This design was run with a modified .lib file in place of the original IHP SG13G2 PDK's. Gate delays, capacitances and power were changed (see the excerpt below), so these are not the results of the original IHP SG13G2. The PDK's .lef, .gds and wire RC files are unchanged.

$ cat config.mk
export PLATFORM = ihp-sg13g2
export DESIGN_NAME = mul_div_unit
export DESIGN_NICKNAME = d
export VERILOG_FILES = /design/src/rtl/mul_div_unit.sv
export SDC_FILE = /design/constraint.sdc
export NUM_CORES = 1
export LEC_CHECK = 0
export BUFFER_PORTS_ARGS = -buffer_cell sg13g2_buf_4
export CAP_MARGIN = 20
export CORE_ASPECT_RATIO = 0.9
export CORE_MARGIN = 20
export CORE_UTILIZATION = 55
export CTS_CLUSTER_DIAMETER = 50
export DETAILED_ROUTE_END_ITERATION = 6
export LIB_FILES = /design/modified/sg13g2_stdcell_typ_1p20V_25C.lib
export PLACE_DENSITY = 0.78
export SYNTH_ARGS = -nofsm -noshare
export SYNTH_HDL_FRONTEND = slang
export SYNTH_SLANG_ARGS = --single-unit
$ cat constraint.sdc
create_clock -name clk -period 3.4 [get_ports clk]
set_input_delay 0.17 -clock clk [delete_from_list [all_inputs] [get_ports clk]]
set_output_delay 0.17 -clock clk [all_outputs]
set_load 0.005 [all_outputs]
$ cat src/rtl/mul_div_unit.sv
// mul_div_unit: multi-cycle multiply/divide engine for MULT (3'b111) and DIV (3'b101).
// MULT: {hi,lo} = op_a * op_b. DIV: lo = quotient, hi = remainder.
// Ports:
//   clk, rst_n       - clock, synchronous active-low reset
//   ALU_aluOp[2:0]   - operation code; only MULT/DIV are accepted
//   start            - request, accepted in IDLE or DONE
//   op_a, op_b       - multiplicand/dividend, multiplier/divisor
//   busy             - high while iterating or fixing up the result
//   done             - one-cycle pulse, hi/lo/div_zero valid
//   hi, lo           - result registers, held between completions
//   div_zero         - last DIV had a zero divisor
// Build option: define MULDIV_SIGNED_EN for two's-complement operands;
// otherwise operands are unsigned. Latency is identical in both builds.
module mul_div_unit #(
    parameter int WIDTH = 32,
    parameter int CNT_W = 6
) (
    input  logic             clk,
    input  logic             rst_n,
    input  logic [2:0]       ALU_aluOp,
    input  logic             start,
    input  logic [WIDTH-1:0] op_a,
    input  logic [WIDTH-1:0] op_b,
    output logic             busy,
    output logic             done,
    output logic [WIDTH-1:0] hi,
    output logic [WIDTH-1:0] lo,
    output logic             div_zero
);
    localparam logic [2:0]       OP_MULT   = 3'b111;
    localparam logic [2:0]       OP_DIV    = 3'b101;
    localparam logic [CNT_W-1:0] LAST_STEP = CNT_W'(WIDTH - 1);

    typedef enum logic [1:0] {S_IDLE, S_ITER, S_FIX, S_DONE} state_e;

    state_e             state_q, state_d;
    logic [CNT_W-1:0]   cnt_q, cnt_d;
    logic [2*WIDTH-1:0] acc_q, acc_d;     // MULT: product/multiplier; DIV: quotient in low half
    logic [WIDTH-1:0]   rem_q, rem_d;     // DIV partial remainder
    logic [WIDTH-1:0]   dvsr_q, dvsr_d;   // |op_b|: multiplicand or divisor
    logic               is_div_q, is_div_d;
    logic               dz_q, dz_d;
    logic               neg_lo_q, neg_lo_d;
    logic               neg_hi_q, neg_hi_d;
    logic [WIDTH-1:0]   hi_q, hi_d;
    logic [WIDTH-1:0]   lo_q, lo_d;
    logic               div_zero_q, div_zero_d;

    logic               is_div_op, accept, b_zero;
    logic [WIDTH-1:0]   mag_a, mag_b;
    logic               sgn_ab, sgn_a;

    always_comb begin
        is_div_op = (ALU_aluOp == OP_DIV);
        b_zero    = (op_b == '0);
        accept    = start && ((state_q == S_IDLE) || (state_q == S_DONE)) &&
                    ((ALU_aluOp == OP_MULT) || is_div_op);
`ifdef MULDIV_SIGNED_EN
        mag_a  = op_a[WIDTH-1] ? -op_a : op_a;
        mag_b  = op_b[WIDTH-1] ? -op_b : op_b;
        sgn_ab = op_a[WIDTH-1] ^ op_b[WIDTH-1];
        sgn_a  = op_a[WIDTH-1];
`else
        mag_a  = op_a;
        mag_b  = op_b;
        sgn_ab = 1'b0;
        sgn_a  = 1'b0;
`endif
    end

    // One iteration step. The restoring trial value is WIDTH+1 bits; since the
    // remainder stays below the divisor, the difference always fits in WIDTH bits.
    logic [WIDTH:0]     mul_sum;
    logic [WIDTH:0]     div_shift;
    logic               div_ge;
    logic [WIDTH-1:0]   div_diff;
    logic [2*WIDTH-1:0] prod_fix;
    logic [WIDTH-1:0]   quo_fix, rem_fix;

    always_comb begin
        mul_sum   = {1'b0, acc_q[2*WIDTH-1:WIDTH]} + (acc_q[0] ? {1'b0, dvsr_q} : '0);
        div_shift = {rem_q, acc_q[WIDTH-1]};
        div_ge    = (div_shift >= {1'b0, dvsr_q});
        div_diff  = div_shift[WIDTH-1:0] - dvsr_q;
        prod_fix  = neg_lo_q ? -acc_q : acc_q;
        quo_fix   = neg_lo_q ? -acc_q[WIDTH-1:0] : acc_q[WIDTH-1:0];
        rem_fix   = neg_hi_q ? -rem_q : rem_q;
    end

    // State register and datapath flops
    always_ff @(posedge clk) begin
        if (!rst_n) begin
            state_q    <= S_IDLE;
            cnt_q      <= '0;
            acc_q      <= '0;
            rem_q      <= '0;
            dvsr_q     <= '0;
            is_div_q   <= 1'b0;
            dz_q       <= 1'b0;
            neg_lo_q   <= 1'b0;
            neg_hi_q   <= 1'b0;
            hi_q       <= '0;
            lo_q       <= '0;
            div_zero_q <= 1'b0;
        end else begin
            state_q    <= state_d;
            cnt_q      <= cnt_d;
            acc_q      <= acc_d;
            rem_q      <= rem_d;
            dvsr_q     <= dvsr_d;
            is_div_q   <= is_div_d;
            dz_q       <= dz_d;
            neg_lo_q   <= neg_lo_d;
            neg_hi_q   <= neg_hi_d;
            hi_q       <= hi_d;
            lo_q       <= lo_d;
            div_zero_q <= div_zero_d;
        end
    end

    // Next state. A zero divisor skips the iterations and only spends the
    // FIX cycle, so done appears one edge after acceptance.
    always_comb begin
        state_d = state_q;
        case (state_q)
            S_IDLE, S_DONE: begin
                if (accept)
                    state_d = (is_div_op && b_zero) ? S_FIX : S_ITER;
                else if (state_q == S_DONE)
                    state_d = S_IDLE;
            end
            S_ITER:  if (cnt_q == LAST_STEP) state_d = S_FIX;
            S_FIX:   state_d = S_DONE;
            default: state_d = S_IDLE;
        endcase
    end

    // Datapath next values
    always_comb begin
        cnt_d      = cnt_q;
        acc_d      = acc_q;
        rem_d      = rem_q;
        dvsr_d     = dvsr_q;
        is_div_d   = is_div_q;
        dz_d       = dz_q;
        neg_lo_d   = neg_lo_q;
        neg_hi_d   = neg_hi_q;
        hi_d       = hi_q;
        lo_d       = lo_q;
        div_zero_d = div_zero_q;
        if (accept) begin
            cnt_d              = '0;
            rem_d              = '0;
            dvsr_d             = mag_b;
            is_div_d           = is_div_op;
            dz_d               = is_div_op && b_zero;
            acc_d              = '0;
            acc_d[WIDTH-1:0]   = (is_div_op && b_zero) ? op_a : mag_a;
            neg_lo_d           = sgn_ab;
            neg_hi_d           = is_div_op ? sgn_a : sgn_ab;
            div_zero_d         = 1'b0;
        end else if (state_q == S_ITER) begin
            cnt_d = cnt_q + 1'b1;
            if (is_div_q) begin
                acc_d[WIDTH-1:0] = {acc_q[WIDTH-2:0], div_ge};
                rem_d            = div_ge ? div_diff : div_shift[WIDTH-1:0];
            end else begin
                acc_d = {mul_sum, acc_q[WIDTH-1:1]};
            end
        end else if (state_q == S_FIX) begin
            if (dz_q) begin
                hi_d       = acc_q[WIDTH-1:0];
                lo_d       = '1;
                div_zero_d = 1'b1;
            end else if (is_div_q) begin
                hi_d = rem_fix;
                lo_d = quo_fix;
            end else begin
                hi_d = prod_fix[2*WIDTH-1:WIDTH];
                lo_d = prod_fix[WIDTH-1:0];
            end
        end
    end

    // Outputs
    always_comb begin
        busy     = (state_q == S_ITER) || (state_q == S_FIX);
        done     = (state_q == S_DONE);
        hi       = hi_q;
        lo       = lo_q;
        div_zero = div_zero_q;
    end

endmodule
$ cat ihp-sg13g2_excerpts/config.mk
# Some lines of ihp-sg13g2/config.mk
# The design's config.mk overrides what is set with ?=.
export DONT_USE_CELLS += \
sg13g2_lgcp_1 \
sg13g2_sighold \
sg13g2_slgcp_1 \
sg13g2_dfrbp_2
export IO_PLACER_V ?= Metal2
export IO_PLACER_H ?= Metal3
export CORE_MARGIN ?= 17.5
export PLACE_DENSITY ?= 0.65
export MIN_ROUTING_LAYER    ?= Metal2
export MAX_ROUTING_LAYER    ?= Metal5
$ cat ihp-sg13g2_excerpts/tech.lef
# Some lines of ihp-sg13g2/lef/sg13g2_tech.lef
LAYER Metal1
  TYPE ROUTING ;
  DIRECTION HORIZONTAL ;
  PITCH 0.42 ;
  WIDTH 0.16 ;
END Metal1
LAYER Metal2
  TYPE ROUTING ;
  DIRECTION VERTICAL ;
  PITCH 0.48 ;
  WIDTH 0.20 ;
END Metal2
LAYER Metal3
  TYPE ROUTING ;
  DIRECTION HORIZONTAL ;
  PITCH 0.42 ;
  WIDTH 0.20 ;
END Metal3
LAYER Metal4
  TYPE ROUTING ;
  DIRECTION VERTICAL ;
  PITCH 0.48 ;
  WIDTH 0.20 ;
END Metal4
LAYER Metal5
  TYPE ROUTING ;
  DIRECTION HORIZONTAL ;
  PITCH 0.42 ;
  WIDTH 0.20 ;
END Metal5
# Some lines of ihp-sg13g2/lef/sg13g2_stdcell.lef
SITE CoreSite
  CLASS CORE ;
  SIZE 0.48 BY 3.78 ;
END CoreSite
$ cat ihp-sg13g2_excerpts/setRC.tcl
# Some lines of ihp-sg13g2/setRC.tcl
# Resistance in kohm and capacitance in pF, per um of wire. Final timing uses extracted values instead.
set_layer_rc -layer Metal2 -resistance 2.53519E-03 -capacitance 1.69121E-04
set_layer_rc -layer Metal3 -resistance 1.54329E-03 -capacitance 1.82832E-04
set_layer_rc -layer Metal4 -resistance 6.31424E-04 -capacitance 1.66454E-04
set_layer_rc -layer Metal5 -resistance 6.84051E-04 -capacitance 8.57431E-05
set_wire_rc -signal -resistance 2.07259E-03 -capacitance 1.73072E-04
set_wire_rc -clock -resistance 2.48603E-03 -capacitance 1.44812E-04
$ cat ihp-sg13g2_excerpts/modified/cells.lib
/* Modified .lib (not the original IHP SG13G2 values) */
/* Excerpt of the modified library that the flow read. Cells: for some kinds of gate, the type with
   the most total area after synthesis (run 1). It also covers part of the worst setup path after
   synthesis (run 1). Delay tables are given for some arcs of that path, cut to the rows and columns
   near its slews and loads. Of an arc's conditions, only those that set its delay on the path are
   kept. The other tables are samples, cut to their first index points. Other cells, attributes and
   tables are omitted. */
/* /design/modified/sg13g2_stdcell_typ_1p20V_25C.lib (modified) */
library (sg13g2_stdcell_typ_1p20V_25C) {
  delay_model : table_lookup;
  capacitive_load_unit (1,pf);
  leakage_power_unit : "1pW";
  time_unit : "1ns";
  voltage_unit : "1V";
  input_threshold_pct_fall : 50;
  input_threshold_pct_rise : 50;
  nom_voltage : 1.2;
  output_threshold_pct_fall : 50;
  output_threshold_pct_rise : 50;
  slew_lower_threshold_pct_fall : 20;
  slew_lower_threshold_pct_rise : 20;
  slew_upper_threshold_pct_fall : 80;
  slew_upper_threshold_pct_rise : 80;
  power_lut_template (POWER_7x7ds1) {
    variable_1 : input_transition_time;
    variable_2 : total_output_net_capacitance;
  }
  lu_table_template (TIMING_DELAY_7x7ds1) {
    variable_1 : input_net_transition;
    variable_2 : total_output_net_capacitance;
  }
  power_lut_template (passive_POWER_7x1ds1) {
    variable_1 : input_transition_time;
  }
  cell (sg13g2_a21oi_1) {
    area : 9.072;
    cell_leakage_power : 184.308;
    pin (Y) {
      direction : "output";
      function : "!((A1*A2)+B1)";
      internal_power () {
        related_pin : "B1";
        rise_power (POWER_7x7ds1) {
          index_1 ("0.0186, 0.0966");
          index_2 ("0.001, 0.0234");
          values ( \
            "0.00328512, 0.00394057", \
            "0.00319805, 0.00357601" \
          );
        }
      }
    }
    pin (A1) {
      direction : "input";
      capacitance : 0.00355643;
    }
    pin (A2) {
      direction : "input";
      capacitance : 0.0035984;
    }
    pin (B1) {
      direction : "input";
      capacitance : 0.00339638;
    }
  }
  cell (sg13g2_a221oi_1) {
    area : 14.5152;
    pin (Y) {
      direction : "output";
      function : "!((A1*A2)+(B1*B2)+C1)";
      timing () {
        related_pin : "A1";
        timing_sense : negative_unate;
        timing_type : combinational;
        when : "(A2 * B1 * !B2 * !C1)";
        cell_rise (TIMING_DELAY_7x7ds1) {
          index_1 ("0.0186, 0.0966, 0.174");
          index_2 ("0.001, 0.0234");
          values ( \
            "0.122808, 0.353453", \
            "0.155408, 0.38847", \
            "0.178033, 0.414866" \
          );
        }
      }
    }
    pin (A1) {
      direction : "input";
      capacitance : 0.00350053;
    }
    pin (A2) {
      direction : "input";
      capacitance : 0.00354291;
    }
    pin (B1) {
      direction : "input";
      capacitance : 0.00345095;
    }
    pin (B2) {
      direction : "input";
      capacitance : 0.0035643;
    }
    pin (C1) {
      direction : "input";
      capacitance : 0.00336996;
    }
  }
  cell (sg13g2_and2_1) {
    area : 9.072;
    cell_leakage_power : 275.22;
    pin (X) {
      direction : "output";
      function : "(A*B)";
      timing () {
        related_pin : "A";
        timing_sense : positive_unate;
        timing_type : combinational;
        cell_rise (TIMING_DELAY_7x7ds1) {
          index_1 ("0.0186, 0.0966, 0.174");
          index_2 ("0.001, 0.0234, 0.039");
          values ( \
            "0.108065, 0.220184, 0.29142", \
            "0.160534, 0.274239, 0.345351", \
            "0.194966, 0.310018, 0.381498" \
          );
        }
      }
    }
    pin (A) {
      direction : "input";
      capacitance : 0.00264426;
    }
    pin (B) {
      direction : "input";
      capacitance : 0.00263756;
    }
  }
  cell (sg13g2_buf_1) {
    area : 7.2576;
    cell_leakage_power : 189.745;
    pin (X) {
      direction : "output";
      function : "A";
    }
    pin (A) {
      direction : "input";
      capacitance : 0.00201442;
    }
  }
  cell (sg13g2_buf_4) {
    area : 14.5152;
    pin (X) {
      direction : "output";
      function : "A";
      timing () {
        related_pin : "A";
        timing_sense : positive_unate;
        timing_type : combinational;
        cell_fall (TIMING_DELAY_7x7ds1) {
          index_1 ("0.0186, 0.0966, 0.174, 0.3294");
          index_2 ("0.001, 0.0936, 0.156");
          values ( \
            "0.0999114, 0.202634, 0.259294", \
            "0.159752, 0.264088, 0.321", \
            "0.19924, 0.306914, 0.363774", \
            "0.25543, 0.370854, 0.427912" \
          );
        }
      }
    }
    pin (A) {
      direction : "input";
      capacitance : 0.00329491;
    }
  }
  cell (sg13g2_dfrbpq_1) {
    area : 48.9888;
    cell_leakage_power : 704.512;
    pin (Q) {
      direction : "output";
      function : "IQ";
      timing () {
        related_pin : "CLK";
        timing_sense : non_unate;
        timing_type : rising_edge;
        cell_fall (TIMING_DELAY_7x7ds1) {
          index_1 ("0.0186, 0.0966, 0.174");
          index_2 ("0.001, 0.0234, 0.039");
          values ( \
            "0.172799, 0.234212, 0.272979", \
            "0.214921, 0.276475, 0.315395", \
            "0.243238, 0.30476, 0.343637" \
          );
        }
      }
    }
    pin (CLK) {
      direction : "input";
      capacitance : 0.00307434;
      internal_power () {
        rise_power (passive_POWER_7x1ds1) {
          index_1 ("0.0186, 0.0966");
          values ( \
            "0.013919, 0.0134322" \
          );
        }
      }
    }
    pin (D) {
      direction : "input";
      capacitance : 0.00157578;
    }
    pin (RESET_B) {
      direction : "input";
      capacitance : 0.00564619;
    }
    ff (IQ,IQN) {
      clear : "RESET_B'";
      clocked_on : "CLK";
      next_state : "D";
    }
  }
  cell (sg13g2_inv_1) {
    area : 5.4432;
    cell_leakage_power : 88.2045;
    pin (Y) {
      direction : "output";
      function : "!(A)";
      timing () {
        related_pin : "A";
        timing_sense : negative_unate;
        timing_type : combinational;
        cell_rise (TIMING_DELAY_7x7ds1) {
          index_1 ("0.0186, 0.0966");
          index_2 ("0.001, 0.0234, 0.039");
          values ( \
            "0.0339318, 0.14008, 0.211426", \
            "0.0657251, 0.210175, 0.284364" \
          );
        }
      }
    }
    pin (A) {
      direction : "input";
      capacitance : 0.0025807;
    }
  }
  cell (sg13g2_mux2_1) {
    area : 18.144;
    cell_leakage_power : 431.093;
    pin (X) {
      direction : "output";
      function : "(!S*A0)+(S*A1)";
      timing () {
        related_pin : "A0";
        timing_sense : positive_unate;
        timing_type : combinational;
        cell_rise (TIMING_DELAY_7x7ds1) {
          index_1 ("0.0186, 0.0966, 0.174");
          index_2 ("0.001, 0.0234");
          values ( \
            "0.100314, 0.189982", \
            "0.145406, 0.235497", \
            "0.176091, 0.267316" \
          );
        }
      }
    }
    pin (A0) {
      direction : "input";
      capacitance : 0.00325324;
    }
    pin (A1) {
      direction : "input";
      capacitance : 0.00337499;
    }
    pin (S) {
      direction : "input";
      capacitance : 0.00590886;
    }
  }
  cell (sg13g2_nand2_1) {
    area : 7.2576;
    cell_leakage_power : 75.5584;
    pin (Y) {
      direction : "output";
      function : "!(A*B)";
      internal_power () {
        related_pin : "B";
        rise_power (POWER_7x7ds1) {
          index_1 ("0.0186, 0.0966, 0.174");
          index_2 ("0.001, 0.0234");
          values ( \
            "0.00247441, 0.00266157", \
            "0.0022809, 0.00248889", \
            "0.00242848, 0.00241066" \
          );
        }
      }
    }
    pin (A) {
      direction : "input";
      capacitance : 0.0031168;
    }
    pin (B) {
      direction : "input";
      capacitance : 0.00321637;
    }
  }
  cell (sg13g2_nand3_1) {
    area : 9.072;
    pin (Y) {
      direction : "output";
      function : "!(A*B*C)";
      timing () {
        related_pin : "B";
        timing_sense : negative_unate;
        timing_type : combinational;
        cell_rise (TIMING_DELAY_7x7ds1) {
          index_1 ("0.0186, 0.0966");
          index_2 ("0.001, 0.0234");
          values ( \
            "0.0496225, 0.1564", \
            "0.095839, 0.229191" \
          );
        }
      }
    }
    pin (A) {
      direction : "input";
      capacitance : 0.00311015;
    }
    pin (B) {
      direction : "input";
      capacitance : 0.00325025;
    }
    pin (C) {
      direction : "input";
      capacitance : 0.0032175;
    }
  }
  cell (sg13g2_nor2_1) {
    area : 7.2576;
    cell_leakage_power : 97.8497;
    pin (Y) {
      direction : "output";
      function : "!(A+B)";
      timing () {
        related_pin : "A";
        timing_sense : negative_unate;
        timing_type : combinational;
        cell_rise (TIMING_DELAY_7x7ds1) {
          index_1 ("0.0186, 0.0966, 0.174");
          index_2 ("0.001, 0.0234");
          values ( \
            "0.0566297, 0.233438", \
            "0.0885743, 0.275454", \
            "0.105932, 0.312115" \
          );
        }
      }
    }
    pin (A) {
      direction : "input";
      capacitance : 0.0040137;
    }
    pin (B) {
      direction : "input";
      capacitance : 0.00385316;
    }
  }
  cell (sg13g2_o21ai_1) {
    area : 9.072;
    cell_leakage_power : 193.759;
    pin (Y) {
      direction : "output";
      function : "!((A1+A2)*B1)";
      timing () {
        related_pin : "A2";
        timing_sense : negative_unate;
        timing_type : combinational;
        cell_fall (TIMING_DELAY_7x7ds1) {
          index_1 ("0.0186, 0.0966");
          index_2 ("0.001, 0.0234");
          values ( \
            "0.0574107, 0.195163", \
            "0.0913458, 0.246362" \
          );
        }
      }
    }
    pin (A1) {
      direction : "input";
      capacitance : 0.00354013;
    }
    pin (A2) {
      direction : "input";
      capacitance : 0.00350763;
    }
    pin (B1) {
      direction : "input";
      capacitance : 0.00337011;
    }
  }
  cell (sg13g2_or2_1) {
    area : 9.072;
    cell_leakage_power : 218.3;
    pin (X) {
      direction : "output";
      function : "(A+B)";
    }
    pin (A) {
      direction : "input";
      capacitance : 0.00251812;
    }
    pin (B) {
      direction : "input";
      capacitance : 0.00234306;
    }
  }
  cell (sg13g2_or4_1) {
    area : 14.5152;
    pin (X) {
      direction : "output";
      function : "(A+B+C+D)";
      timing () {
        related_pin : "B";
        timing_sense : positive_unate;
        timing_type : combinational;
        cell_fall (TIMING_DELAY_7x7ds1) {
          index_1 ("0.0186, 0.0966");
          index_2 ("0.001, 0.0234");
          values ( \
            "0.320945, 0.474817", \
            "0.367896, 0.522046" \
          );
        }
      }
    }
    pin (A) {
      direction : "input";
      capacitance : 0.00263961;
    }
    pin (B) {
      direction : "input";
      capacitance : 0.00254709;
    }
    pin (C) {
      direction : "input";
      capacitance : 0.00251368;
    }
    pin (D) {
      direction : "input";
      capacitance : 0.00242994;
    }
  }
  cell (sg13g2_tiehi) {
    area : 7.2576;
    cell_leakage_power : 80.1312;
    pin (L_HI) {
      direction : "output";
      function : "1";
    }
  }
  cell (sg13g2_xnor2_1) {
    area : 14.5152;
    cell_leakage_power : 237.616;
    pin (Y) {
      direction : "output";
      function : "!(A^B)";
      timing () {
        related_pin : "A";
        timing_sense : positive_unate;
        timing_type : combinational;
        when : "B";
        cell_fall (TIMING_DELAY_7x7ds1) {
          index_1 ("0.0966, 0.174, 0.3294");
          index_2 ("0.001, 0.0234");
          values ( \
            "0.121677, 0.232211", \
            "0.148398, 0.259478", \
            "0.186776, 0.299093" \
          );
        }
      }
    }
    pin (A) {
      direction : "input";
      capacitance : 0.0069148;
    }
    pin (B) {
      direction : "input";
      capacitance : 0.00625862;
    }
  }
}
Results with the modified .lib:
* Word-level counts from Yosys, hierarchy flattened
Index checks and enable logic that the tools add are counted.
** Operators by class
- Equal/unequal tests :: 8
- $add $sub $neg :: 3
- Reductions and logical operators :: 16
- Multiplexer cells :: 13
- Magnitude comparators :: 1
- Bitwise gates (word level) :: 4
** Operators with widths (number)
- $mux 32 :: 8
- $add 32x32->33 :: 1
- $ge 33x32->1 :: 1
- $logic_not 32->1 :: 1
- $sub 32x32->32 :: 1
- $mux 2 :: 4
- $add 6x1->6 const B :: 1
- $eq 3x3->1 const B :: 2
- $eq 6x5->1 const B :: 1
- $pmux 2 s3 :: 1
- $reduce_and 2->1 :: 3
- $reduce_and 3->1 :: 2
- $eq 2x2->1 const B :: 2
- $not 1->1 :: 4
- $reduce_or 2->1 :: 2
- $logic_and 1x1->1 :: 3
- $logic_or 1x1->1 :: 3
- $ne 3x3->1 const B :: 1
- $eq 2x1->1 const B :: 1
- $logic_not 2->1 :: 1
- $ne 2x2->1 const B :: 1
- $reduce_bool 2->1 :: 1
** Word-level totals
- Input bits :: 70
- Bits in registers :: 203
- Word-level logic and storage cells :: 56
- Output and inout port bits :: 67

* Logic depth before layout (Yosys ltp)
Gate-level depths: netlist (run 1).
- Depth after elaboration :: 6
- Depth in mapped cells :: 20
- Depth with buffers taken out :: 13

* Worst setup path before layout (run 1)
No wires, ideal clock.
- Kind :: register -> register
- From :: register acc_q[0]
- To :: register acc_q[62]
- Required time :: 3256 ps
- Clock period less this slack :: 3520 ps
- Setup slack :: -120 ps
- Path buffers :: 5
- Library setup time :: 144 ps
- Arrival time :: 3376 ps
- Cell stages (with the launch flop) :: 19
- Cells stage by stage :: dfrbpq_1 -> buf_16 -> a21o_1 -> buf_2 -> nand3_1 -> o21ai_1 -> or4_1 -> a21o_2 -> a221oi_1 -> buf_8 -> o21ai_1 -> buf_4 -> a221oi_1 -> o21ai_1 -> buf_4 -> o21ai_1 -> nand4_1 -> xnor2_1 -> a21oi_2
** Between the ends
- Longest elaborated chain between the ends :: 2
** Ends and longest elaborated chain
- from (decl) :: line 38 : logic [2*WIDTH-1:0] acc_q, acc_d;
- from (signal assigned) :: line 95 : acc_q <= '0;
- from (signal assigned) :: line 108 : acc_q <= acc_d;
- $mux 32 :: line 81 : mul_sum = {1'b0, acc_q[2*WIDTH-1:WIDTH]} + (acc_q[0] ? {1'b0, dvsr_q} : '0);
- $add 32x32->33 :: line 81
No other way between the ends.
A chain may end at the register's enable or synchronous reset.

* Final worst setup path (run 1)
- From :: register dvsr_q[5]
- To :: register rem_q[16]
** Between the ends
- Longest elaborated chain between the ends :: 2
- Elaborated cells on any way between the ends :: 3
- Those cells by class :: 1 x add/sub; 1 x order compare; 1 x mux
** Ends and longest elaborated chain
- from (decl) :: line 40 : logic [WIDTH-1:0] dvsr_q, dvsr_d;
- from (signal assigned) :: line 110 : dvsr_q <= dvsr_d;
- $sub 32x32->32 / $ge 33x32->1 (equally long branches) :: line 84, 83
- $mux 32 * :: line 166 : rem_d = div_ge ? div_diff : div_shift[WIDTH-1:0];
- to (signal assigned) :: line 109 : rem_q <= rem_d;
- to (decl) :: line 39 : logic [WIDTH-1:0] rem_q, rem_d;
Mark *: on every way between the ends. The rest lies on a longest branch, timed or not.

* Use of the excerpt's cells after synthesis (run 1)
** Cells by type
- dfrbpq_1 :: number 203, total area 9944.7 um2
- a21oi_1 :: number 279, total area 2531.1 um2
- nand2_1 :: number 243, total area 1763.6 um2
- nor2_1 :: number 216, total area 1567.6 um2
- buf_1 :: number 185, total area 1342.7 um2
- o21ai_1 :: number 115, total area 1043.3 um2
- xnor2_1 :: number 69, total area 1001.5 um2
- mux2_1 :: number 36, total area 653.2 um2
- nand3_1 :: number 50, total area 453.6 um2
- a221oi_1 :: number 29, total area 420.9 um2
- buf_4 :: number 23, total area 333.8 um2
- and2_1 :: number 30, total area 272.2 um2
- inv_1 :: number 41, total area 223.2 um2
- or2_1 :: number 15, total area 136.1 um2
- or4_1 :: number 2, total area 29.0 um2
- tiehi :: number 1, total area 7.3 um2
- other types (25) :: number 507, total area 5802.4 um2
- total :: number 2044, total area 27526.2 um2

* Worst setup path after synthesis (run 1), arc by arc
No wires, ideal clock.
** Launch
- Kind :: register -> register
- Clock arrival at the launching flip-flop :: 0.0000 ns
** Arc by arc
- dfrbpq_1 :: pins CLK->Q, edge in and out rise->fall, input transition 0.0000 ns, fanout 1, load capacitance 0.0149 pF, cell delay 0.2009 ns
- buf_16 :: pins A->X, edge in and out fall->fall, input transition 0.0609 ns, fanout 5, load capacitance 0.0305 pF, cell delay 0.1416 ns
- a21o_1 :: pins A1->X, edge in and out fall->fall, input transition 0.0370 ns, fanout 1, load capacitance 0.0023 pF, cell delay 0.1182 ns
- buf_2 :: pins A->X, edge in and out fall->fall, input transition 0.0295 ns, fanout 4, load capacitance 0.0126 pF, cell delay 0.1309 ns
- nand3_1 :: pins B->Y, edge in and out fall->rise, input transition 0.0526 ns, fanout 1, load capacitance 0.0037 pF, cell delay 0.0841 ns
- o21ai_1 :: pins A2->Y, edge in and out rise->fall, input transition 0.0741 ns, fanout 1, load capacitance 0.0025 pF, cell delay 0.0917 ns
- or4_1 :: pins B->X, edge in and out fall->fall, input transition 0.0639 ns, fanout 2, load capacitance 0.0065 pF, cell delay 0.3858 ns
- a21o_2 :: pins A2->X, edge in and out fall->fall, input transition 0.0941 ns, fanout 3, load capacitance 0.0106 pF, cell delay 0.1989 ns
- a221oi_1 :: pins A1->Y, edge in and out fall->rise, input transition 0.0488 ns, fanout 1, load capacitance 0.0078 pF, cell delay 0.2052 ns
- buf_8 :: pins A->X, edge in and out rise->rise, input transition 0.1906 ns, fanout 5, load capacitance 0.0184 pF, cell delay 0.2068 ns
- o21ai_1 :: pins A1->Y, edge in and out rise->fall, input transition 0.0496 ns, fanout 1, load capacitance 0.0032 pF, cell delay 0.0971 ns
- buf_4 :: pins A->X, edge in and out fall->fall, input transition 0.0702 ns, fanout 4, load capacitance 0.0175 pF, cell delay 0.1580 ns
- a221oi_1 :: pins A2->Y, edge in and out fall->rise, input transition 0.0481 ns, fanout 3, load capacitance 0.0176 pF, cell delay 0.3202 ns
- o21ai_1 :: pins A1->Y, edge in and out rise->fall, input transition 0.3289 ns, fanout 1, load capacitance 0.0032 pF, cell delay 0.1827 ns
- buf_4 :: pins A->X, edge in and out fall->fall, input transition 0.1112 ns, fanout 4, load capacitance 0.0171 pF, cell delay 0.1855 ns
- o21ai_1 :: pins A2->Y, edge in and out fall->rise, input transition 0.0501 ns, fanout 1, load capacitance 0.0034 pF, cell delay 0.1277 ns
- nand4_1 :: pins C->Y, edge in and out rise->fall, input transition 0.1146 ns, fanout 1, load capacitance 0.0069 pF, cell delay 0.2643 ns
- xnor2_1 :: pins A->Y, edge in and out fall->fall, input transition 0.2069 ns, fanout 1, load capacitance 0.0071 pF, cell delay 0.1867 ns
- a21oi_2 :: pins A2->Y, edge in and out fall->rise, input transition 0.0908 ns, fanout 1, load capacitance 0.0016 pF, cell delay 0.0900 ns
** End of the path
- Arrival time :: 3.3762 ns
- Required time :: 3.2564 ns
- Setup slack :: -0.1197 ns

Results with the modified .lib:
==> metrics.csv, run 1 <==
stage;metric;value;unit
synthesis;yosys_warnings;1;
min_path;hold_start;op_b[0];
clock_tree;clock_sinks;203;
sta;hold_viol;0;
sta;relSlewSlack;69.6;%
critical_path;path_cells;nand2b_1 -> nand4_1 -> nor2_1 -> o21ai_1 -> nand4_1 -> o21ai_1 -> buf_2 -> a221oi_1 -> o21ai_1 -> a21o_2 -> nand2_2 -> buf_2 -> buf_1 -> nand3_1 -> mux2_1 -> nand2_2;
synthesis;synth-seq-cells;203;
critical_path;cp_num_buf_inv;3;
sta;worst_slew_pin_slew;0.763;ns
synthesis;ys.flop_type;dfrbpq_1;
min_path;holdPathEnd;dvsr_q[0];
routing;vias;16000;
routing;metal2_length;34900;µm
die;initial_core_util;56.3;%
power;p_leak;1.61;µW
cells_and_area;num-fill-cells;2195;
placed_design;dpl-instance-area;30900;µm²
synthesis;synth-simple-area-share;26.3;%
routing;drt-initial-drc-count;1354;
sta;min_period_over_period;105;%
clock_tree;clk_pin_slew;0.04;ns
sta;setup_viol;22;
power;peakVddDrop;0.0228;V
synthesis;ys_seq_area_share;36.1;%
critical_path;reg2reg_depth;16;
cells_and_area;nets;2670;
routing;post_drt_wl_per_cell;25.5;µm
clock_tree;root_buffer;buf_8;
routing;wl_metal3;27100;µm
die;num_rows;55;
routing;remaining_drc_errors;0;
critical_path;r2r_slack;-0.18;ns
die;core;48900;µm²
clock_tree;cts_buffer_depth;3;
grt;antenna_found_initial;0;
critical_path;crit_family;simple AND/OR/NAND/NOR gates;
grt;grt_max_degree;9;
cells_and_area;final_cell_mix;buf_1 (330), a21oi_1 (257), nand2_1 (229);
sta;fmax;0.279;GHz
synthesis;synth-xor-area-share;6.33;%
placed_design;portBuffers;136;
min_path;hold_path_class;primary input to register;
synthesis;syn_avg_cell_area;13.5;µm²
die;die_h;252;µm
power;power_density;264;nW/µm²
die;pin_count;137;
cells_and_area;postLayoutCellArea;35300;µm²
synthesis;synth_area_leader_cell;dfrbpq_1;
synthesis;synth_compound_area_share;17.5;%
status;status;finished with violations;
critical_path;crit_fanout;7;
synthesis;synth_cell_types;41;
min_path;hold_depth;3;
placed_design;place_congestion;0.519;
placed_design;dpl_worst_slack;-0.223;ns
cells_and_area;layout_commonest_cell;buf_1;
sta;drv_fanout;0;
synthesis;ys_top_cells_by_area;dfrbpq_1 (36%), a21oi_1 (9.2%), nand2_1 (6.4%), nor2_1 (5.7%), buf_1 (4.9%);
routing;finalWirelength;66900;µm
routing;viasPerCell;6.11;
placed_design;post-dp-hpwl;50000;µm
synthesis;syn_inst;2044;
status;failed_checks;setup timing;
die;die_w;276;µm
sta;period_minus_slack;3.58;ns
die;well_tap_count;0;
die;dieArea;69600;µm²
synthesis;synth_comb_area_leader;simple AND/OR/NAND/NOR gates;
grt;grt_usage;12.2;%
sta;rsz0062_at_grt;true;
clock_tree;cts_buffers;44;
critical_path;cp.required;3.78;ns
synthesis;synth_top_area_share;36.1;%
sta;clock_skew;0.0243;ns
clock_tree;clock_latency;0.54;ns
synthesis;synthMuxAreaShare;2.37;%
cells_and_area;n_antenna_cell;0;
grt;grt_pass1_vias;15200;
grt;grt_pass1_wl;103000;µm
job;max_cap_violations;0;
critical_path;worstReg2RegStart;dvsr_q[5];
critical_path;start_kind;register;
sta;fin_ws;-0.185;ns
clock_tree;ctsHtreeMaxLevel;3;
grt;grt_overflow;0;
cells_and_area;drive_above_1_share;12.9;%
synthesis;synth.cell_area;27500;µm²
cells_and_area;syn_to_final_growth;28.1;%
critical_path;cp_slowest_stage_delay;0.43;ns
routing;ant_nets;0;
routing;dr.pass1.iters;5;
sta;slew_viol_final;0;
critical_path;worst-setup-path-type;register to register;
routing;wl_metal4;4770;µm
critical_path;critPathMostFrequentCell;o21ai_1;
critical_path;end_kind;register;
clock_tree;cts_tree;done;
critical_path;crit_slowest_cell;nand4_1;
critical_path;r2r_end;rem_q[16];
critical_path;worst_ep_arrival_time;3.97;ns
power by group:
group	internal [µW]	switching (µW)
Sequential	4280	99.6
Clock	2380	910
Combinational	835	810
Total	7490	1820
cell families after synthesis:
| logic type | Yosys count |
|---|---|
| buffers and inverters | 321 |
| flip-flops | 203 |
| other | 1 |
| AO/OA/AOI/OAI | 495 |
| multiplexers | 36 |
| XOR/XNOR | 120 |
| AND/OR/NAND/NOR | 868 |
how the worst max path moves through the flow:
stage | from | end | slack, ns | cells after the start
2_1_floorplan | acc_q[0] | acc_q[62] | 0.007 | 18
3_3_place_gp | acc_q[0] | acc_q[62] | -0.11 | 17
3_5_place_dp | acc_q[0] | acc_q[62] | -0.22 | 17
4_1_cts | acc_q[0] | acc_q[62] | -0.24 | 17
5_1_grt | acc_q[0] | acc_q[62] | -0.47 | 16
6_report | dvsr_q[5] | rem_q[16] | -0.18 | 16
final cells by class:
class	count	area [µm²]	share of cell area, %
inverters	43	250	0.710
clock inverters	5	54.4	0.154
tie cells	203	1470	4.18
clock buffers	65	2380	6.73
flip-flops and latches	203	9960	28.2
multi-input cells	1519	14700	41.7
repair buffers	586	6450	18.3
worst min-delay path, stage by stage:
cell and delay (ns):
buf_4 0.10, nand2_1 0.15, a21oi_1 0.11
layer usage:
metal / GRT usage (%) / up-vias / part of all wire [%]
Metal5: 0 / - / 0.10
Metal2: 31.8 / 7362 / 52
Metal4: 0.531 / 10 / 7.1
Metal3: 17.9 / 749 / 41
Metal1: - / 7905 / -
registers in the layout (all words and copies together) (netlist names):
register and cells:
acc_q 64, dvsr_q 32, hi 32, lo 32, rem_q 32, cnt_q 6, state_q 2, div_zero 1
dz_q 1, is_div_q 1
per-stage QoR:
step / std cells / hold WS, ns / util, % / power, µW / TNS [ns]
floorplan: 2246 / 0.316 / - / 5420 / 0
detailed placement: 2457 / 0.362 / 63.2 / 5760 / -4.20
CTS: 2607 / 0.00603 / 70.8 / 9090 / -0.718
finish: 2624 / 0.0539 / 72.1 / 9310 / -1.12
global placement: 2457 / 0.338 / 63.2 / 5730 / -0.530
global route: 2624 / 0.00537 / 72.1 / 9550 / -11.29
synth_stat cells (2+ instances only):
cell type	count
buf_4	23
xor2_1	51
nor3_1	103
nand3b_1	11
inv_2	2
a21oi_1	279
buf_8	23
nand2_2	4
and2_1	30
and4_1	4
a21o_1	15
buf_2	41
inv_1	41
or4_1	2
nor2_2	4
mux2_1	36
nand2b_1	104
buf_1	185
or3_1	3
nor2_1	216
a221oi_1	29
a21o_2	3
nand3_1	50
a22oi_1	50
and3_1	5
o21ai_1	115
or2_1	15
nand4_1	16
dfrbpq_1	203
nor3_2	2
xnor2_1	69
a21oi_2	4
nand2_1	243
nor2b_1	39
buf_16	6
nor4_1	13
timing repair:
action                                 in CTS  in global routing
endpoints found under the hold margin      64                  0
gates resized for setup                    22                 78
setup endpoints to repair                  37                 51
hold buffers                               65                  0
pin swaps                                  18                 66
setup buffers                              15                 25
Note: power is estimated with default switching activity, not from simulation.
==> run 2: changes to the inputs <==
- ABC_AREA: unset -> 1
- CORE_UTILIZATION: 55 -> 54
Results with the modified .lib:
==> run 2 against run 1 <==
  * The flow still finishes with violations (setup timing)
  * Total power fell by 9.4%
  * First-iteration DRC count is 41% lower
  * Non-clock buffer count is 21 higher
  * Global-route usage is 0.11 points higher
  * Clock skew fell by 0.0091 ns
  * Combinational power decreased by 50%
  * Utilization increased by 4.2 points
  * Fmax is 19% lower
  * Critical path depth grew 16
  * Register-to-register slack got worse by 0.86 ns
  * Sequential cell count unchanged
  * Worst hold slack worse by 0.022 ns
  * Highest routed layer is now Metal4
==> metrics.csv, run 2 <==
stage;metric;value;unit
status;status;finished with violations;
status;failed_checks;setup timing;
clock_tree;ctsHtreeMaxLevel;3;
routing;wl_metal4;4690;µm
sta;whs;0.0323;ns
cells_and_area;largest_register;acc_q;
sta;setup_viol;46;
routing;wl_metal3;22400;µm
synthesis;synthTopCellsByCount;a21oi_1 (314), nor2_1 (255), dfrbpq_1 (203), inv_1 (181), nand2_1 (160);
cells_and_area;layout_commonest_cell;buf_1;
cells_and_area;final_cell_mix;buf_1 (398), a21oi_1 (284), nor2_1 (245);
critical_path;cp.required;3.77;ns
die;die_w;260;µm
synthesis;ys_top_cells_by_area;dfrbpq_1 (42%), a21oi_1 (12%), nor2_1 (7.9%), nand2_1 (4.9%), inv_1 (4.2%);
clock_tree;cts_tree;done;
cells_and_area;largest_reg_flops;64;
sta;drv_fanout;0;
sta;min_period_over_period;131;%
sta;relSlewSlack;75.1;%
clock_tree;cts_buffer_depth;3;
clock_tree;clock_sinks;203;
grt;use_metal3;16.6;%
sta;clock_skew;0.0152;ns
critical_path;worst-setup-path-type;register to register;
critical_path;crit_fanout;8;
placed_design;portBuffers;136;
cells_and_area;syn_to_final_growth;37.3;%
synthesis;synth_area_leader_cell;dfrbpq_1;
min_path;hold_path_class;primary input to register;
power;p_leak;1.29;µW
synthesis;synth.cell_area;23500;µm²
critical_path;crit_family;compound AO/OA/AOI/OAI gates;
critical_path;cp.depth;32;
grt;grt_usage;12.3;%
cells_and_area;num-fill-cells;1787;
grt;grt_overflow;0;
routing;drt-initial-drc-count;802;
cells_and_area;n_antenna_cell;0;
die;well_tap_count;0;
routing;ant_nets;0;
synthesis;synth.most_common_cell;a21oi_1;
sta;fmax;0.225;GHz
routing;post_drt_wl_per_cell;23.5;µm
die;initial_core_util;55.5;%
power;power_density;261;nW/µm²
power;finalPower;8430;µW
cells_and_area;fin_cells;2475;
placed_design;place_congestion;0.546;
clock_tree;clock_latency;0.53;ns
cells_and_area;nets;2518;
synthesis;synth_cell_types;32;
sta;fin_ws;-1.04;ns
routing;metal2_length;31100;µm
sta;worst_slew_pin_slew;0.624;ns
sta;period_minus_slack;4.44;ns
routing;remaining_drc_errors;0;
synthesis;syn_inst;1746;
power;peakVddDrop;0.00796;V
routing;finalWirelength;58100;µm
sta;rsz0062_at_grt;true;
grt;grt_max_degree;9;
die;die_h;238;µm
job;max_cap_violations;0;
cells_and_area;postLayoutCellArea;32300;µm²
placed_design;place_inst;2249;
die;core;42400;µm²
critical_path;worst_ep_arrival_time;4.81;ns
synthesis;synth-seq-cells;203;
min_path;hold_depth;4;
routing;vias;14200;
sta;slew_viol_final;0;
grt;grt_use_metal2;33.5;%
placed_design;dpl-instance-area;28000;µm²
die;num_rows;51;
cells_and_area;drive_above_1_share;15.8;%
synthesis;synth_top_area_share;42.2;%
die;dieArea;61900;µm²
placed_design;post-dp-hpwl;42300;µm
die;pin_count;137;
critical_path;reg2reg_depth;32;
grt;metal4_usage;1.10;%
synthesis;yosys_warnings;1;
clock_tree;clk_pin_slew;0.04;ns
synthesis;ys_seq_area_share;42.2;%
grt;grt_pass1_vias;13900;
critical_path;cp_num_buf_inv;6;
critical_path;cp_slowest_stage_delay;0.27;ns
synthesis;ys.flop_type;dfrbpq_1;
clock_tree;root_buffer;buf_8;
routing;dr.pass1.iters;5;
critical_path;start_kind;register;
grt;antenna_found_initial;0;
critical_path;end_kind;register;
grt;grt_busiest_layer;Metal2;
critical_path;critPathMostFrequentCell;a21oi_2;
critical_path;crit_slowest_cell;buf_8;
placed_design;dpl_worst_slack;-0.872;ns
grt;grt_pass1_wl;92200;µm
sta;hold_viol;0;
routing;viasPerCell;5.75;
synthesis;syn_avg_cell_area;13.5;µm²
clock_tree;cts_buffers;43;
[run 2: changes by cell type in the layout (fill, tap and decap cells not counted), sizes merged, moves of 43 or more]
| cell | before | now |
|---|---|---|
| nand2b | 104 | 3 |
| nand2 | 247 | 186 |
| a21oi | 283 | 343 |
| xor2 | 51 | 8 |
| nor2 | 220 | 268 |
| inv | 48 | 190 |
| buf | 586 | 640 |
[run 2: repair_timing]
item                       in CTS  in global routing
hold buffers                   36                  0
gates resized for setup        29                 50
cloned                          0                  0
pin swaps                      51                 47
setup endpoints to repair      52                 61
setup buffers                 170                 30
hold endpoints to repair       36                  0
[run 2: kinds of logic (layout without fill, tap and decap cells)]
group           after synthesis  after routing  synth area share (%)
simple gates                649            649                  22.4
xor+xnor                     63             63                  3.88
compound gates              491            491                  20.6
flops                       203            203                  42.2
buf+inv                     339            866                  10.9
other cells                   1            203                0.0308
[run 2: path summary, 6_finish.rpt]
kind,start,end,slack (ns)
max,rem_q[0],rem_q[5],-1.04
min,op_a[25],acc_q[25],0.03
max reg2reg,rem_q[0],rem_q[5],-1.04
min reg2reg,hi[1],hi[1],0.38
[run 2: final cells by class]
type	count	area, µm²	area share [%]
clock buffer	69	2480	7.68
multi-input combinational	1203	11300	34.9
sequential	203	9950	30.8
timing repair buffer	607	6050	18.7
clock inverter	3	32.7	0.101
tie	203	1470	4.56
inverter	187	1070	3.30
[run 2: per-stage QoR]
stage                     util, %  setup TNS, ns
after global placement       66.0         -21.91
after CTS                    76.4         -30.68
after floorplan                 -         -25.68
after detailed placement     66.0         -31.90
after global routing         76.3         -47.91
final                        76.3         -36.73
[run 2: worst reg2reg max path: cells and delay by family (launching register included)]
family,cells,stage delay (ns)
buf+inv,6,0.82
flops,1,0.22
simple gates,9,0.99
compound gates,17,2.26
[run 2: per-layer routing]
metal | vias up | part of all wire (%)
Metal2 | 6484 | 53
Metal3 | 636 | 39
Metal5 | - | 0
Metal1 | 7115 | -
Metal4 | 0 | 8.1
[run 2: power by group]
| part | internal [µW] | switching, µW |
|---|---|---|
| Sequential | 4170 | 53.2 |
| Combinational | 388 | 435 |
| Clock | 2470 | 916 |
==> run 3: changes to the inputs <==
- HOLD_SLACK_MARGIN: unset -> 0.08
Results with the modified .lib:
==> run 3 against run 2 <==
  * The run still ends with setup timing unresolved
  * Worst hold slack improved by 0.16 ns
  * Wire length rose by 3.1%
  * Cell area rose by 1.7%
  * Total power rose by 0.45%
  * Sequential power barely moved
  * Register-to-register slack improved by 0.06 ns
==> metrics.csv, run 3 (same netlist as run 2, synthesis figures left out) <==
stage;metric;value;unit
cells_and_area;fin_cells;2514;
die;die_w;260;µm
critical_path;crit_slowest_cell;dfrbpq_2;
cells_and_area;syn_to_final_growth;39.7;%
sta;rsz0062_at_grt;true;
status;failed_checks;setup timing;
critical_path;worst-setup-path-type;register to register;
cells_and_area;layout_commonest_cell;buf_1;
grt;grt_overflow;0;
placed_design;place_inst;2249;
critical_path;reg2reg_depth;32;
critical_path;crit_fanout;3;
sta;relSlewSlack;75.1;%
clock_tree;ctsHtreeMaxLevel;3;
die;well_tap_count;0;
routing;ant_nets;0;
power;peakVddDrop;0.00798;V
sta;period_minus_slack;4.38;ns
die;dieArea;61900;µm²
grt;grt_pass1_wl;94400;µm
clock_tree;cts_buffers;43;
sta;worst_slew_pin_slew;0.625;ns
placed_design;portBuffers;136;
min_path;hold_path_class;primary input to register;
clock_tree;clock_latency;0.53;ns
cells_and_area;n_antenna_cell;0;
die;die_h;238;µm
sta;slew_viol_final;0;
routing;drt-initial-drc-count;1015;
routing;remaining_drc_errors;0;
cells_and_area;nets;2557;
placed_design;place_congestion;0.546;
routing;wl_metal4;4580;µm
critical_path;critPathMostFrequentCell;a21oi_2;
clock_tree;clock_sinks;203;
clock_tree;root_buffer;buf_8;
cells_and_area;largest_register;acc_q;
grt;grt_max_degree;9;
clock_tree;cts_buffer_depth;3;
sta;hold_viol;0;
min_path;hold_depth;4;
sta;fin_ws;-0.984;ns
clock_tree;cts_tree;done;
sta;fmax;0.228;GHz
grt;antenna_found_initial;0;
die;core;42400;µm²
routing;dr.pass1.iters;5;
critical_path;cp.required;3.79;ns
sta;drv_fanout;0;
routing;wl_metal3;23000;µm
sta;clock_skew;0.0148;ns
placed_design;post-dp-hpwl;42300;µm
clock_tree;clk_pin_slew;0.04;ns
critical_path;end_kind;register;
die;num_rows;51;
cells_and_area;drive_above_1_share;15.5;%
critical_path;start_kind;register;
cells_and_area;largest_reg_flops;64;
status;status;finished with violations;
min_path;holdPathEnd;state_q[1];
critical_path;r2r_slack;-0.98;ns
power;p_leak;1.26;µW
die;pin_count;137;
critical_path;worstReg2RegStart;dvsr_q[1];
routing;finalWirelength;60000;µm
grt;grt_usage;12.6;%
critical_path;cp_slowest_stage_delay;0.23;ns
placed_design;dpl_worst_slack;-0.872;ns
sta;setup_viol;46;
critical_path;r2r_end;acc_q[59];
critical_path;worst_ep_arrival_time;4.77;ns
cells_and_area;final_cell_mix;buf_1 (407), a21oi_1 (282), nor2_1 (247);
routing;post_drt_wl_per_cell;23.9;µm
sta;min_period_over_period;129;%
sta;whs;0.189;ns
routing;metal2_length;32400;µm
job;max_cap_violations;0;
routing;viasPerCell;5.78;
power;power_density;258;nW/µm²
routing;vias;14500;
grt;grt_pass1_vias;14100;
die;initial_core_util;55.5;%
min_path;hold_start;start;
run 3: changes by cell type in the layout (fill, tap and decap cells not counted), sizes merged:
cell | before | now
dlygate4sd3 | 36 | 65
buf | 640 | 650
run 3: how the worst max path moves through the flow:
stage               slack (ns)      start   endpoint  cells past startpoint
global placement         -0.64   rem_q[0]  rem_q[30]                     28
floorplan                -0.73  acc_q[31]  rem_q[16]                     32
global route             -1.26   acc_q[0]  acc_q[59]                     32
CTS                      -0.76  acc_q[31]  rem_q[25]                     31
detailed placement       -0.87   rem_q[0]  rem_q[30]                     28
finish                   -0.98  dvsr_q[1]  acc_q[59]                     32
run 3: critical path: cells and delay by family, from the launching register on:
kind            cells  cell delay (ns)
compound gates     15             1.83
simple gates        9             1.05
xor+xnor            2             0.27
flops               1             0.23
buf+inv             6             0.87
run 3: timing repair:
item,CTS,global route
resized for setup,29,53
hold endpoints to repair,64,0
hold buffers,65,0
setup endpoints to repair,52,61
setup buffers,170,37
pin swaps,51,48
run 3: area by class of cell:
type	count	area [µm²]
Sequential cell	203	9950
Fill cell	1736	9490
Multi-Input combinational cell	1203	11300
Timing Repair Buffer	646	6620
Clock inverter	3	32.7
Clock buffer	69	2480
Tie cell	203	1470
Inverter	187	1070
run 3: routing by layer:
layer / part of all wire (%) / vias to the layer above / track usage [%]
Metal2: 54 / 6641 / 34.4
Metal1: - / 7191 / -
Metal4: 7.6 / 4 / 1.13
Metal5: 0.055 / - / 0
Metal3: 38 / 686 / 17.0
run 3: through the flow:
step           power (µW)  utilization [%]  instance area (µm²)  TNS (ns)
6_report             8470             77.6                32900    -36.87
5_1_grt              8650             77.6                32900    -46.83
4_1_cts              8400             77.5                32900    -30.68
3_5_place_dp         4940             66.0                28000    -31.90
3_3_place_gp         4920             66.0                28000    -21.91
2_1_floorplan        4740                -                25100    -25.68
run 3: power breakdown:
part	internal (µW)	switching [µW]
Sequential	4170	53.7
Combinational	414	445
Clock	2470	917
